**config.mk**
```make
export PLATFORM = asap7
export DESIGN_NAME = spi_master_gen
export DESIGN_NICKNAME = d
export VERILOG_FILES = /design/src/rtl/spi_master_gen.sv
export SDC_FILE = /design/constraint.sdc
export NUM_CORES = 1
export LEC_CHECK = 0
export BUFFER_PORTS_ARGS = -buffer_cell BUFx2_ASAP7_75t_R
export CORE_UTILIZATION = 59
export CORNER = TC
export CTS_CLUSTER_SIZE = 12
export DETAILED_ROUTE_END_ITERATION = 6
export PLACE_DENSITY = 0.89
export SYNTH_ARGS = -nofsm -noshare
export SYNTH_HDL_FRONTEND = slang
export SYNTH_SLANG_ARGS = --single-unit
```
**constraint.sdc**
```tcl
# times in ps, capacitances in fF
create_clock -name clk -period 280 [get_ports clk]
set_input_delay 84 -clock clk [delete_from_list [all_inputs] [get_ports clk]]
set_output_delay 84 -clock clk [all_outputs]
set_load 1 [all_outputs]
```
**src/rtl/spi_master_gen.sv**
```systemverilog
// spi_master_gen: parametrised full-duplex SPI master with all four CPOL/CPHA modes and NUM_CS active-low selects.
// Latency: busy for (2*DATA_WIDTH+2)*CLK_DIV cycles after start is taken; done pulses in the first idle cycle after that.
// Backpressure: start is taken only in IDLE with a valid cs_sel; requests while busy or out of range are dropped, not queued.
// Ports: clk/reset (async, active low); start, cs_sel, polarity, phase, lsb_first, data_wr (request);
//        data_rd, busy, done (result); spi_clk, cs, mosi, miso (SPI pins); state, count (debug).
module spi_master_gen #(
  parameter  int DATA_WIDTH = 8,
  parameter  int CLK_DIV    = 4,
  parameter  int NUM_CS     = 2,
  localparam int CS_W       = (NUM_CS > 1) ? $clog2(NUM_CS) : 1,
  localparam int CNT_W      = $clog2(DATA_WIDTH + 1)
) (
  input  logic                  clk,
  input  logic                  reset,
  input  logic                  start,
  input  logic [CS_W-1:0]       cs_sel,
  input  logic                  polarity,
  input  logic                  phase,
  input  logic                  lsb_first,
  input  logic [DATA_WIDTH-1:0] data_wr,
  output logic [DATA_WIDTH-1:0] data_rd,
  output logic                  busy,
  output logic                  done,
  output logic                  spi_clk,
  output logic [NUM_CS-1:0]     cs,
  output logic                  mosi,
  input  logic                  miso,
  output logic [1:0]            state,
  output logic [CNT_W-1:0]      count
);

  localparam int DIV_W  = (CLK_DIV > 1) ? $clog2(CLK_DIV) : 1;
  localparam int EDGE_W = $clog2(2 * DATA_WIDTH + 1);

  typedef enum logic [1:0] {IDLE = 2'd0, LEAD = 2'd1, XFER = 2'd2, LAG = 2'd3} state_t;

  state_t                state_q, state_d;
  logic [DIV_W-1:0]      div_q, div_d;
  logic [EDGE_W-1:0]     edge_q, edge_d;
  logic [CNT_W-1:0]      count_q, count_d;
  logic [DATA_WIDTH-1:0] tx_q, tx_d;
  logic [DATA_WIDTH-1:0] rx_q, rx_d;
  logic                  cpha_q, cpha_d;
  logic                  lsb_q, lsb_d;
  logic                  busy_q, busy_d;
  logic                  done_q, done_d;
  logic                  spi_clk_q, spi_clk_d;
  logic [NUM_CS-1:0]     cs_q, cs_d;
  logic                  mosi_q, mosi_d;
  logic [DATA_WIDTH-1:0] data_rd_q, data_rd_d;

  logic                  tick, lead_edge, sample_edge, last_edge;
  logic [DIV_W-1:0]      div_step;
  logic [(2**CS_W)-1:0]  sel_ok;

  function automatic logic first_bit(input logic [DATA_WIDTH-1:0] v, input logic lsb);
    return lsb ? v[0] : v[DATA_WIDTH-1];
  endfunction

  function automatic logic [DATA_WIDTH-1:0] shift_out(input logic [DATA_WIDTH-1:0] v, input logic lsb);
    return lsb ? (v >> 1) : (v << 1);
  endfunction

  // Table of legal selects; avoids a compare that is constant when NUM_CS is a power of two.
  always_comb begin
    sel_ok = '0;
    for (int i = 0; i < 2**CS_W; i++) sel_ok[i] = (i < NUM_CS);
  end

  always_comb begin
    state_d   = state_q;
    div_d     = div_q;
    edge_d    = edge_q;
    count_d   = count_q;
    tx_d      = tx_q;
    rx_d      = rx_q;
    cpha_d    = cpha_q;
    lsb_d     = lsb_q;
    busy_d    = busy_q;
    done_d    = 1'b0;
    spi_clk_d = spi_clk_q;
    cs_d      = cs_q;
    mosi_d    = mosi_q;
    data_rd_d = data_rd_q;

    tick        = (div_q == DIV_W'(CLK_DIV - 1));
    div_step    = tick ? '0 : div_q + DIV_W'(1);
    // The edge about to happen is edge_q+1; odd-numbered edges are leading.
    lead_edge   = ~edge_q[0];
    sample_edge = (lead_edge != cpha_q);
    last_edge   = (edge_q == EDGE_W'(2 * DATA_WIDTH - 1));

    case (state_q)
      IDLE: begin
        div_d     = '0;
        spi_clk_d = polarity;
        mosi_d    = 1'b0;
        cs_d      = '1;
        if (start && sel_ok[cs_sel]) begin
          state_d = LEAD;
          busy_d  = 1'b1;
          cs_d    = ~(NUM_CS'(1) << cs_sel);
          cpha_d  = phase;
          lsb_d   = lsb_first;
          edge_d  = '0;
          count_d = '0;
          // CPHA=0 slaves sample on the first edge, so the first bit goes out with cs.
          if (!phase) begin
            mosi_d = first_bit(data_wr, lsb_first);
            tx_d   = shift_out(data_wr, lsb_first);
          end else begin
            tx_d   = data_wr;
          end
        end
      end
      LEAD: begin
        div_d = div_step;
        if (tick) state_d = XFER;
      end
      XFER: begin
        div_d = div_step;
        if (tick) begin
          spi_clk_d = ~spi_clk_q;
          edge_d    = edge_q + EDGE_W'(1);
          if (sample_edge) begin
            rx_d    = lsb_q ? {miso, rx_q[DATA_WIDTH-1:1]} : {rx_q[DATA_WIDTH-2:0], miso};
            count_d = count_q + CNT_W'(1);
          end else if (cpha_q || !last_edge) begin
            // CPHA=0 final trailing edge has no bit left to present.
            mosi_d = first_bit(tx_q, lsb_q);
            tx_d   = shift_out(tx_q, lsb_q);
          end
          if (last_edge) state_d = LAG;
        end
      end
      LAG: begin
        div_d = div_step;
        if (tick) begin
          state_d   = IDLE;
          busy_d    = 1'b0;
          done_d    = 1'b1;
          cs_d      = '1;
          mosi_d    = 1'b0;
          data_rd_d = rx_q;
        end
      end
      default: state_d = IDLE;
    endcase
  end

  always_ff @(posedge clk or negedge reset) begin
    if (!reset) begin
      state_q   <= IDLE;
      div_q     <= '0;
      edge_q    <= '0;
      count_q   <= '0;
      tx_q      <= '0;
      rx_q      <= '0;
      cpha_q    <= 1'b0;
      lsb_q     <= 1'b0;
      busy_q    <= 1'b0;
      done_q    <= 1'b0;
      spi_clk_q <= 1'b0;
      cs_q      <= '1;
      mosi_q    <= 1'b0;
      data_rd_q <= '0;
    end else begin
      state_q   <= state_d;
      div_q     <= div_d;
      edge_q    <= edge_d;
      count_q   <= count_d;
      tx_q      <= tx_d;
      rx_q      <= rx_d;
      cpha_q    <= cpha_d;
      lsb_q     <= lsb_d;
      busy_q    <= busy_d;
      done_q    <= done_d;
      spi_clk_q <= spi_clk_d;
      cs_q      <= cs_d;
      mosi_q    <= mosi_d;
      data_rd_q <= data_rd_d;
    end
  end

  assign data_rd = data_rd_q;
  assign busy    = busy_q;
  assign done    = done_q;
  assign spi_clk = spi_clk_q;
  assign cs      = cs_q;
  assign mosi    = mosi_q;
  assign state   = state_q;
  assign count   = count_q;

endmodule

```
==> metrics.txt, run 1 <==
I/O pin count=36; Post-Syn Area per Cell=0.135 µm²; drt pass-1 iters=3; overall routing resource usage=8.49%; Crit Path Max Fanout=9; Comb power frac=53.9%; post-synthesis xor/xnor area fraction=1.67%; slowest stage delay, CP=68 ps; fin crit share=97.5%; clk sink count=45; row count=29; switching share of total power=37.7%; number of global-route vias before repair=2574; Synth area leader=DFFASRHQNx1; Final Hold Fails=0; r2r endpoint=tx_q[3]; CTS H-tree lvls=2; R2R setup slack=7 ps; Num CTS Buffers=5; DP Wirelength=505 µm; Worst Skew=6.73 ps; non-filler cells in the finished layout=432; compound-gate portion of the synthesized area=24.9%; CP Data Arrival Time=313 ps; Pwr Total=0.987 mW; stages on the worst setup path=6; crit path from=state[1]; highest clock rate=3.66 GHz; Routed wire per std cell=1.51 µm; Vert. Die Dim=10.1 µm; vias=2727; largest net degree at the start of global routing=28; main combinational cell family by area after synthesis=compound AO/OA/AOI/OAI gates; CP top delay family=compound AO/OA/AOI/OAI gates; Root Buffer=BUFx2; sw power=0.372 mW; core region area=62.6 µm²; min cycle time layout=273 ps; placed insts=419; DR vias/cell=6.31; sequential power share=36.6%; total power per unit cell area=21600 nW/µm²; adder-cell share of the synthesized area=0%; Synth-to-Final Area Change=19.5%; fraction of layout cells with a size suffix above 1=38.8%; Leakage=32.0 nW; clock latency on the worst-skew pair=57 ps; gr ovfl total=0; routability cong.=0.549; Yosys top cell area share=44.5%; port bufs=35; cell-internal power=0.615 mW; CTS tree=built; Antenna diodes=0; share of the yosys chip area belonging to registers=44.5%; WP data required=320 ps; worst slew pin tran=85.3 ps; Antenna Violating Nets Remaining=0; Most common cell on crit path=BUFx6f; Worst setup EP type=flop; DIE WIDTH=10.1 µm; Peak supply drop=0.00555 V; Worst slew margin=73.3%; maxcap violations=0; Max Slew Vio Count=0; Post-Syn Area=38.3 µm²; yosys synthesis warning count=1; nets=390; area fraction in and, or, nand and nor cells after synthesis=20.0%; Setup TNS=0 ps; Crit path buffers/inverters=2; CP Cell Sequence=BUFx6f > OR3x1 > AO21x2 > BUFx6f > NOR2x1 > OA21x2; Cells after Synth=284; crit path kind=reg2reg; worst r2r src=state[1]; Worst-path clk slew=41 ps; initial core utilization=61.2%; Worst Setup EP=tx_q[3]; DRT iter0 DRCs=52; status=finished, final reports clean; synthesized flop and latch total=45; final WL=651 µm; drc violations=0; clock power share=9.5%; CP Launch Type=flop; Die Area=101 µm²; Hold Path Class=in2async; Final setup viols=0; FF-to-FF path depth=6; first-pass GRT wire length=1110 µm; Synth cell types=31; Synth area leaders=DFFASRHQNx1, OA211x2, OA21x2; critical path's slowest cell=DFFASRHQNx1; maximum clock path buffer count=2
-- state kept, by name, summed over array words and instances (netlist names) --
| name | count |
|---|---|
| cs | 2 |
| mosi | 1 |
| data_rd | 8 |
| busy | 1 |
| done | 1 |
| div_q | 2 |
| lsb_q | 1 |
| edge_q | 5 |
| spi_clk | 1 |
| state | 2 |
| count | 4 |
| cpha_q | 1 |
| tx_q | 8 |
| rx_q | 8 |
-- power by group through the flow --
stage / Sequential [mW] / Clock (mW) / Combinational, mW
final: 0.361 / 0.0936 / 0.533
after global routing: 0.366 / 0.100 / 0.561
after CTS: 0.361 / 0.0941 / 0.524
after detailed placement: 0.375 / 0 / 0.500
after global placement: 0.374 / 0 / 0.492
after floorplan: 0.359 / 0 / 0.425
-- cell type report --
| type | instances | area, µm² |
|---|---|---|
| multi-input cells | 178 | 17.9 |
| well taps | 58 | 1.69 |
| clock buffers | 6 | 0.569 |
| fillers | 327 | 16.8 |
| inverters | 45 | 2.08 |
| clock inverters | 1 | 0.0729 |
| flip-flops and latches | 45 | 17.1 |
| repair buffers | 54 | 4.45 |
| tie cells | 45 | 1.97 |
-- worst min-delay path by stage --
stage / slack (ps) / depth (start not counted) / end
floorplan: 56 / 1 / busy
global placement: 59 / 1 / busy
detailed placement: 59 / 1 / busy
CTS: 32 / 1 / data_rd[6]
global route: 28 / 1 / data_rd[6]
finish: 30 / 1 / data_rd[6]
-- through the flow --
step	cell area (µm²)	setup WS, ps	hold slack, ps	util (%)
floorplan	40.2	19.0	56.2	-
global placement	44.4	9.05	59.2	71.0
detailed placement	44.4	4.98	59.2	71.0
CTS	45.5	2.94	31.8	72.7
global route	45.8	-0.325	28.2	73.1
finish	45.8	7.13	30.4	73.1
-- timing repair --
| action | 4_1_cts | 5_1_grt |
|---|---|---|
| resized for setup | 0 | 1 |
| setup buffers | 4 | 2 |
| hold buffers | 0 | 0 |
| endpoints found under the setup margin | 10 | 9 |
-- layout by cell type (no fill, tap or decap), drive strengths merged --
| cell type | count |
|---|---|
| AND2 | 15 |
| AND3 | 5 |
| AND4 | 2 |
| AO21 | 30 |
| AO211 | 1 |
| AO22 | 1 |
| AOI21 | 5 |
| AOI211 | 2 |
| BUF | 60 |
| DFFASRHQN | 45 |
| INV | 46 |
| NAND2 | 25 |
| NOR2 | 8 |
| OA21 | 25 |
| OA211 | 24 |
| OAI21 | 2 |
| OR2 | 8 |
| OR3 | 10 |
| OR4 | 11 |
| TIEHI | 45 |
| XNOR2 | 2 |
| XOR2 | 2 |
-- logic make-up after synthesis --
kind of cell              Yosys count
AOI/OAI and AO/OA                  90
xor gates and xnor gates            4
buffers and inverters              60
DFF                                45
other                               1
and+or+nand+nor                    84
-- cells in the mapped netlist, drive strengths merged --
cell	n
AND2	15
BUF	15
XOR2	2
NAND2	25
AOI21	5
AO21	30
OA211	24
AND3	5
AND4	2
INV	45
OR3	10
AOI211	2
AO22	1
OR4	11
DFFASRHQN	45
NOR2	8
OA21	25
OAI21	2
OR2	8
AO211	1
XNOR2	2
TIEHI	1
-- per-layer routing --
metal  routed length (µm)  GRT usage [%]
M2                    230           18.3
M3                    332           18.1
M5                     14           1.90
M7                      0              0
M6                      0              0
M4                     73           2.96
-- worst register-to-register path, delay by kind of cell, from the launching register on --
family,cells,stage delay (ps)
AOI/OAI and AO/OA,2,70
buffers and inverters,2,53
DFF,1,68
and+or+nand+nor,2,66
Note: power is estimated with default switching activity, not from simulation.
==> run 2, diff against run 1 <==
--- a/config.mk
+++ b/config.mk
@@ -6,6 +6,7 @@
 export NUM_CORES = 1
 export LEC_CHECK = 0
 export BUFFER_PORTS_ARGS = -buffer_cell BUFx2_ASAP7_75t_R
+export CORE_ASPECT_RATIO = 1.4
 export CORE_UTILIZATION = 59
 export CORNER = TC
 export CTS_CLUSTER_SIZE = 12
==> metrics.txt, run 2 (synthesis gave the netlist of run 1 again) <==
Post-CTS Hold Buffers=0; worst hold slack=28.0 ps; crit path from=state[1]; Peak supply drop=0.00474 V; largest net degree at the start of global routing=21; sw power=0.381 mW; clk sink count=45; CP Data Arrival Time=190 ps; DP Wirelength=576 µm; drc violations=0; DIE WIDTH=8.81 µm; CTS H-tree lvls=2; Leakage=31.7 nW; vias=2824; clock power share=9.6%; Die Area=102 µm²; Antenna Violating Nets Remaining=0; Worst-path clk slew=41 ps; M3 wire length=425 µm; routability cong.=0.571; Final Hold Fails=0; Setup TNS=0 ps; DRT iter0 DRCs=48; clock latency on the worst-skew pair=55 ps; M2 wire length=218 µm; I/O pin count=36; total power per unit cell area=21500 nW/µm²; status=finished, final reports clean; final WL=729 µm; overall routing resource usage=9.31%; final instance area=45.9 µm²; Routed wire per std cell=1.64 µm; first-pass GRT wire length=1250 µm; Worst slew margin=67.8%; crit path kind=reg2out; CP Launch Type=flop; worst slew pin tran=103 ps; cell-internal power=0.604 mW; DR vias/cell=6.35; Crit Path Max Fanout=7; placed insts=434; Comb power frac=53.0%; initial core utilization=60.0%; Antenna diodes=0; WP data required=196 ps; maxcap violations=0; switching share of total power=38.7%; core region area=63.8 µm²; sequential power share=37.4%; worst r2r src=state[1]; Worst setup EP type=primary output; min cycle time layout=274 ps; Final setup viols=0; grt M3 use=23.1%; Max Slew Vio Count=0; final core utilization=71.9%; non-filler cells in the finished layout=445; CTS tree=built; M4 WL=57 µm; M2 Track Usage GR=16.5%; dpl cell area=44.9 µm²; highest clock rate=3.65 GHz; Hold Path Class=in2async; Synth-to-Final Area Change=19.8%; fin crit share=97.9%; RSZ-0062 raised after global routing=false; leading cell types in the layout, fill and taps excluded=DFFASRHQNx1, TIEHIx1, INVx1; maximum clock path buffer count=2; GR Util M4=2.04%; GR peak layer=M3; Vert. Die Dim=11.5 µm; number of global-route vias before repair=2866; gr ovfl total=0; Worst Skew=5.42 ps; nets=390; port bufs=35; row count=35; drt pass-1 iters=4; Num CTS Buffers=5; fraction of layout cells with a size suffix above 1=38.7%; Root Buffer=BUFx2
run 2: changes by cell type in the layout (fill, tap and decap cells not counted):
cell	delta
BUFx3	+4
BUFx6f	-4
BUFx10	-1
BUFx8	+1
INVx4	+1
NOR2x1	+1
NOR2x2	-1
run 2: path summary, 6_finish.rpt:
path / slack (ps) / to / depth (start not counted)
setup / recovery: 6 / state[1] / 2
setup reg to reg: 12 / count[1] / 5
hold reg to reg: 58 / busy / 1
max in group asynchronous: 172 / data_rd[6] / 2
hold / removal: 28 / cpha_q / 1
min in group clk: 55 / lsb_q / 2
run 2: what timing repair did:
| item | in CTS | in global routing |
|---|---|---|
| setup buffers | 2 | 1 |
| resized for setup | 0 | 0 |
| cloned | 0 | 0 |
| endpoints found under the setup margin | 2 | 1 |
run 2: layout make-up:
type,instances,area [µm²]
Clock inverter,2,0.160
Tie cell,45,1.97
Sequential cell,45,17.1
Clock buffer,6,0.539
Tap cell,70,2.04
Timing Repair Buffer,54,4.21
Multi-Input combinational cell,178,17.8
Inverter,45,2.08
Fill cell,345,17.9
run 2: per-layer routing:
metal,part of all wire [%],vias up
M1,-,1084
M2,30,1557
M3,58,155
M4,7.8,28
M5,3.8,0
M6,0,0
M7,0,-
run 2: through the flow:
stage	setup WS, ps	total power [mW]
floorplan	19.0	0.784
global placement	13.9	0.874
detailed placement	9.42	0.884
CTS	3.54	0.981
global route	0.231	1.02
finish	5.94	0.984
run 2: power by group through the flow:
stage	logic [mW]	registers, mW	clock network, mW
3_5_place_dp	0.504	0.380	0
3_3_place_gp	0.497	0.377	0
6_report	0.522	0.368	0.0949
5_1_grt	0.548	0.374	0.100
2_1_floorplan	0.425	0.359	0
4_1_cts	0.517	0.369	0.0957
run 2: critical path, cell delays in order (launching register included):
cell         delay [ps]
DFFASRHQNx1          89
INVx5                22
BUFx2                23
==> run 3, diff against run 2 <==
--- a/config.mk
+++ b/config.mk
@@ -5,12 +5,14 @@
 export SDC_FILE = /design/constraint.sdc
 export NUM_CORES = 1
 export LEC_CHECK = 0
+export ABC_AREA = 1
 export BUFFER_PORTS_ARGS = -buffer_cell BUFx2_ASAP7_75t_R
 export CORE_ASPECT_RATIO = 1.4
 export CORE_UTILIZATION = 59
 export CORNER = TC
 export CTS_CLUSTER_SIZE = 12
 export DETAILED_ROUTE_END_ITERATION = 6
+export HOLD_SLACK_MARGIN = 3.0
 export PLACE_DENSITY = 0.89
 export SYNTH_ARGS = -nofsm -noshare
 export SYNTH_HDL_FRONTEND = slang
==> metrics.txt, run 3 <==
status=finished, final reports clean; Cells after Synth=333; CP Data Arrival Time=188 ps; compound-gate portion of the synthesized area=23.9%; fraction of layout cells with a size suffix above 1=20.3%; port bufs=35; area fraction in and, or, nand and nor cells after synthesis=25.7%; maximum clock path buffer count=2; drt pass-1 iters=3; crit path kind=reg2out; M4 WL=49 µm; Leakage=34.1 nW; Worst Skew=6.72 ps; Post-Syn Area per Cell=0.128 µm²; Synth-to-Final Area Change=18.1%; Die Area=111 µm²; fin crit share=97.2%; row count=36; gr ovfl total=0; initial core utilization=61.4%; Root Buffer=BUFx2; Hold Path Class=in2async; leading cell types in the layout, fill and taps excluded=NAND2x1, INVx1, DFFASRHQNx1, TIEHIx1, BUFx2; Final Hold Fails=0; Synth top cells by count=NAND2x1, INVx1, DFFASRHQNx1; min cycle time layout=272 ps; Max Slew Vio Count=0; DIE WIDTH=9.18 µm; post-synthesis xor/xnor area fraction=0.754%; WP data required=196 ps; Post-Syn Area=42.5 µm²; DR vias/cell=5.86; Yosys top cell area share=40.1%; overall routing resource usage=8.29%; Synth cell types=29; adder-cell share of the synthesized area=0%; Worst setup EP type=primary output; RSZ-0062 raised after global routing=true; main combinational cell family by area after synthesis=simple AND/OR/NAND/NOR gates; largest net degree at the start of global routing=26; Pwr Total=0.965 mW; Routed wire per std cell=1.44 µm; drc violations=0; CTS H-tree lvls=2; yosys synthesis warning count=1; CTS tree=built; M2 wire length=248 µm; Antenna diodes=0; Vert. Die Dim=12.0 µm; first-pass GRT wire length=1240 µm; Antenna Violating Nets Remaining=0; dpl cell area=48.6 µm²; I/O pin count=36; Crit Path Max Fanout=7; clk sink count=45; routability cong.=0.508; Synth area leader=DFFASRHQNx1; Peak supply drop=0.00507 V; clock latency on the worst-skew pair=58 ps; DP Wirelength=562 µm; top-count cell post-synth=NAND2x1; Worst-path clk slew=45 ps; Most used DFF post-synth=DFFASRHQNx1; final WL=715 µm; synthesized flop and latch total=45; Worst slew margin=67.4%; Final setup viols=0; number of global-route vias before repair=2890; M3 wire length=394 µm; Synth area leaders=DFFASRHQNx1, NAND2x1, OAI21x1; vias=2902; Async S/R FF share, synth=100%; Num CTS Buffers=5; final instance area=50.2 µm²; core region area=69.3 µm²; DRT iter0 DRCs=32; highest clock rate=3.68 GHz; share of the yosys chip area belonging to registers=40.1%; total power per unit cell area=19200 nW/µm²; CP Launch Type=flop; commonest non-fill, non-tap cell in the layout=NAND2x1; Post-CTS Hold Buffers=0; maxcap violations=0; worst slew pin tran=104 ps; nets=438
run 3: final timing paths:
check	cells after the start	from	slack, ps	endpoint
worst min-delay path	1	reset	29	mosi
worst max register to register	7	div_q[0]	10	tx_q[3]
worst max-delay path	3	state[1]	8	state[1]
worst min register to register	1	rx_q[0]	54	rx_q[0]
min in group clk	1	rx_q[0]	54	rx_q[0]
max in group asynchronous	2	reset	170	rx_q[4]
run 3: kinds of logic (layout without fill, tap and decap cells):
kind of cell	count (synthesis)	after routing
XOR/XNOR	2	2
AO/OA/AOI/OAI	97	97
AND/OR/NAND/NOR	117	117
other	1	45
flip-flops	45	45
buffers and inverters	71	117
run 3: repair_timing:
action / in CTS / in global routing
resized for setup: 0 / 2
setup endpoints to repair: 10 / 10
setup buffers: 3 / 6
hold endpoints to repair: 0 / 0
run 3: worst max-delay path: stages (launching register included):
cell	delay [ps]
DFFASRHQNx1	68
BUFx6f	28
INVx8	12
BUFx2	20
run 3: metal layers:
metal / share of wire, % / global-route usage, % / up-vias
M1: - / - / 1173
M2: 35 / 16.9 / 1593
M3: 55 / 18.2 / 117
M4: 6.9 / 2.11 / 19
M5: 3.2 / 2.97 / 0
M6: 0 / 0 / 0
M7: 0 / 0 / -
run 3: area by class of cell:
type	instances	area, µm²
multi-input combinational	216	21.4
fill	375	19.0
sequential	45	17.1
timing repair buffer	52	4.33
inverter	57	2.65
tap	72	2.10
tie	45	1.97
clock buffer	6	0.539
clock inverter	2	0.160
run 3: report_power, final:
group / total (mW) / internal [mW] / leakage, nW / switching (mW)
clock: 0.0989 / 0.0335 / 0.759 / 0.0654
combinational: 0.544 / 0.223 / 26.1 / 0.320
sequential: 0.323 / 0.268 / 7.29 / 0.0553
total: 0.965 / 0.524 / 34.1 / 0.441
run 3: stage by stage:
step | hold slack [ps] | setup TNS [ps] | std cells | setup slack [ps] | utilization [%]
floorplan | 54.8 | 0 | 377 | 29.0 | -
global placement | 56.3 | 0 | 478 | 4.29 | 70.1
detailed placement | 57.1 | -2.30 | 478 | -1.36 | 70.1
CTS | 30.8 | 0 | 489 | 3.03 | 71.7
global route | 30.4 | -0.633 | 495 | -0.633 | 72.5
finish | 29.2 | 0 | 495 | 7.90 | 72.5
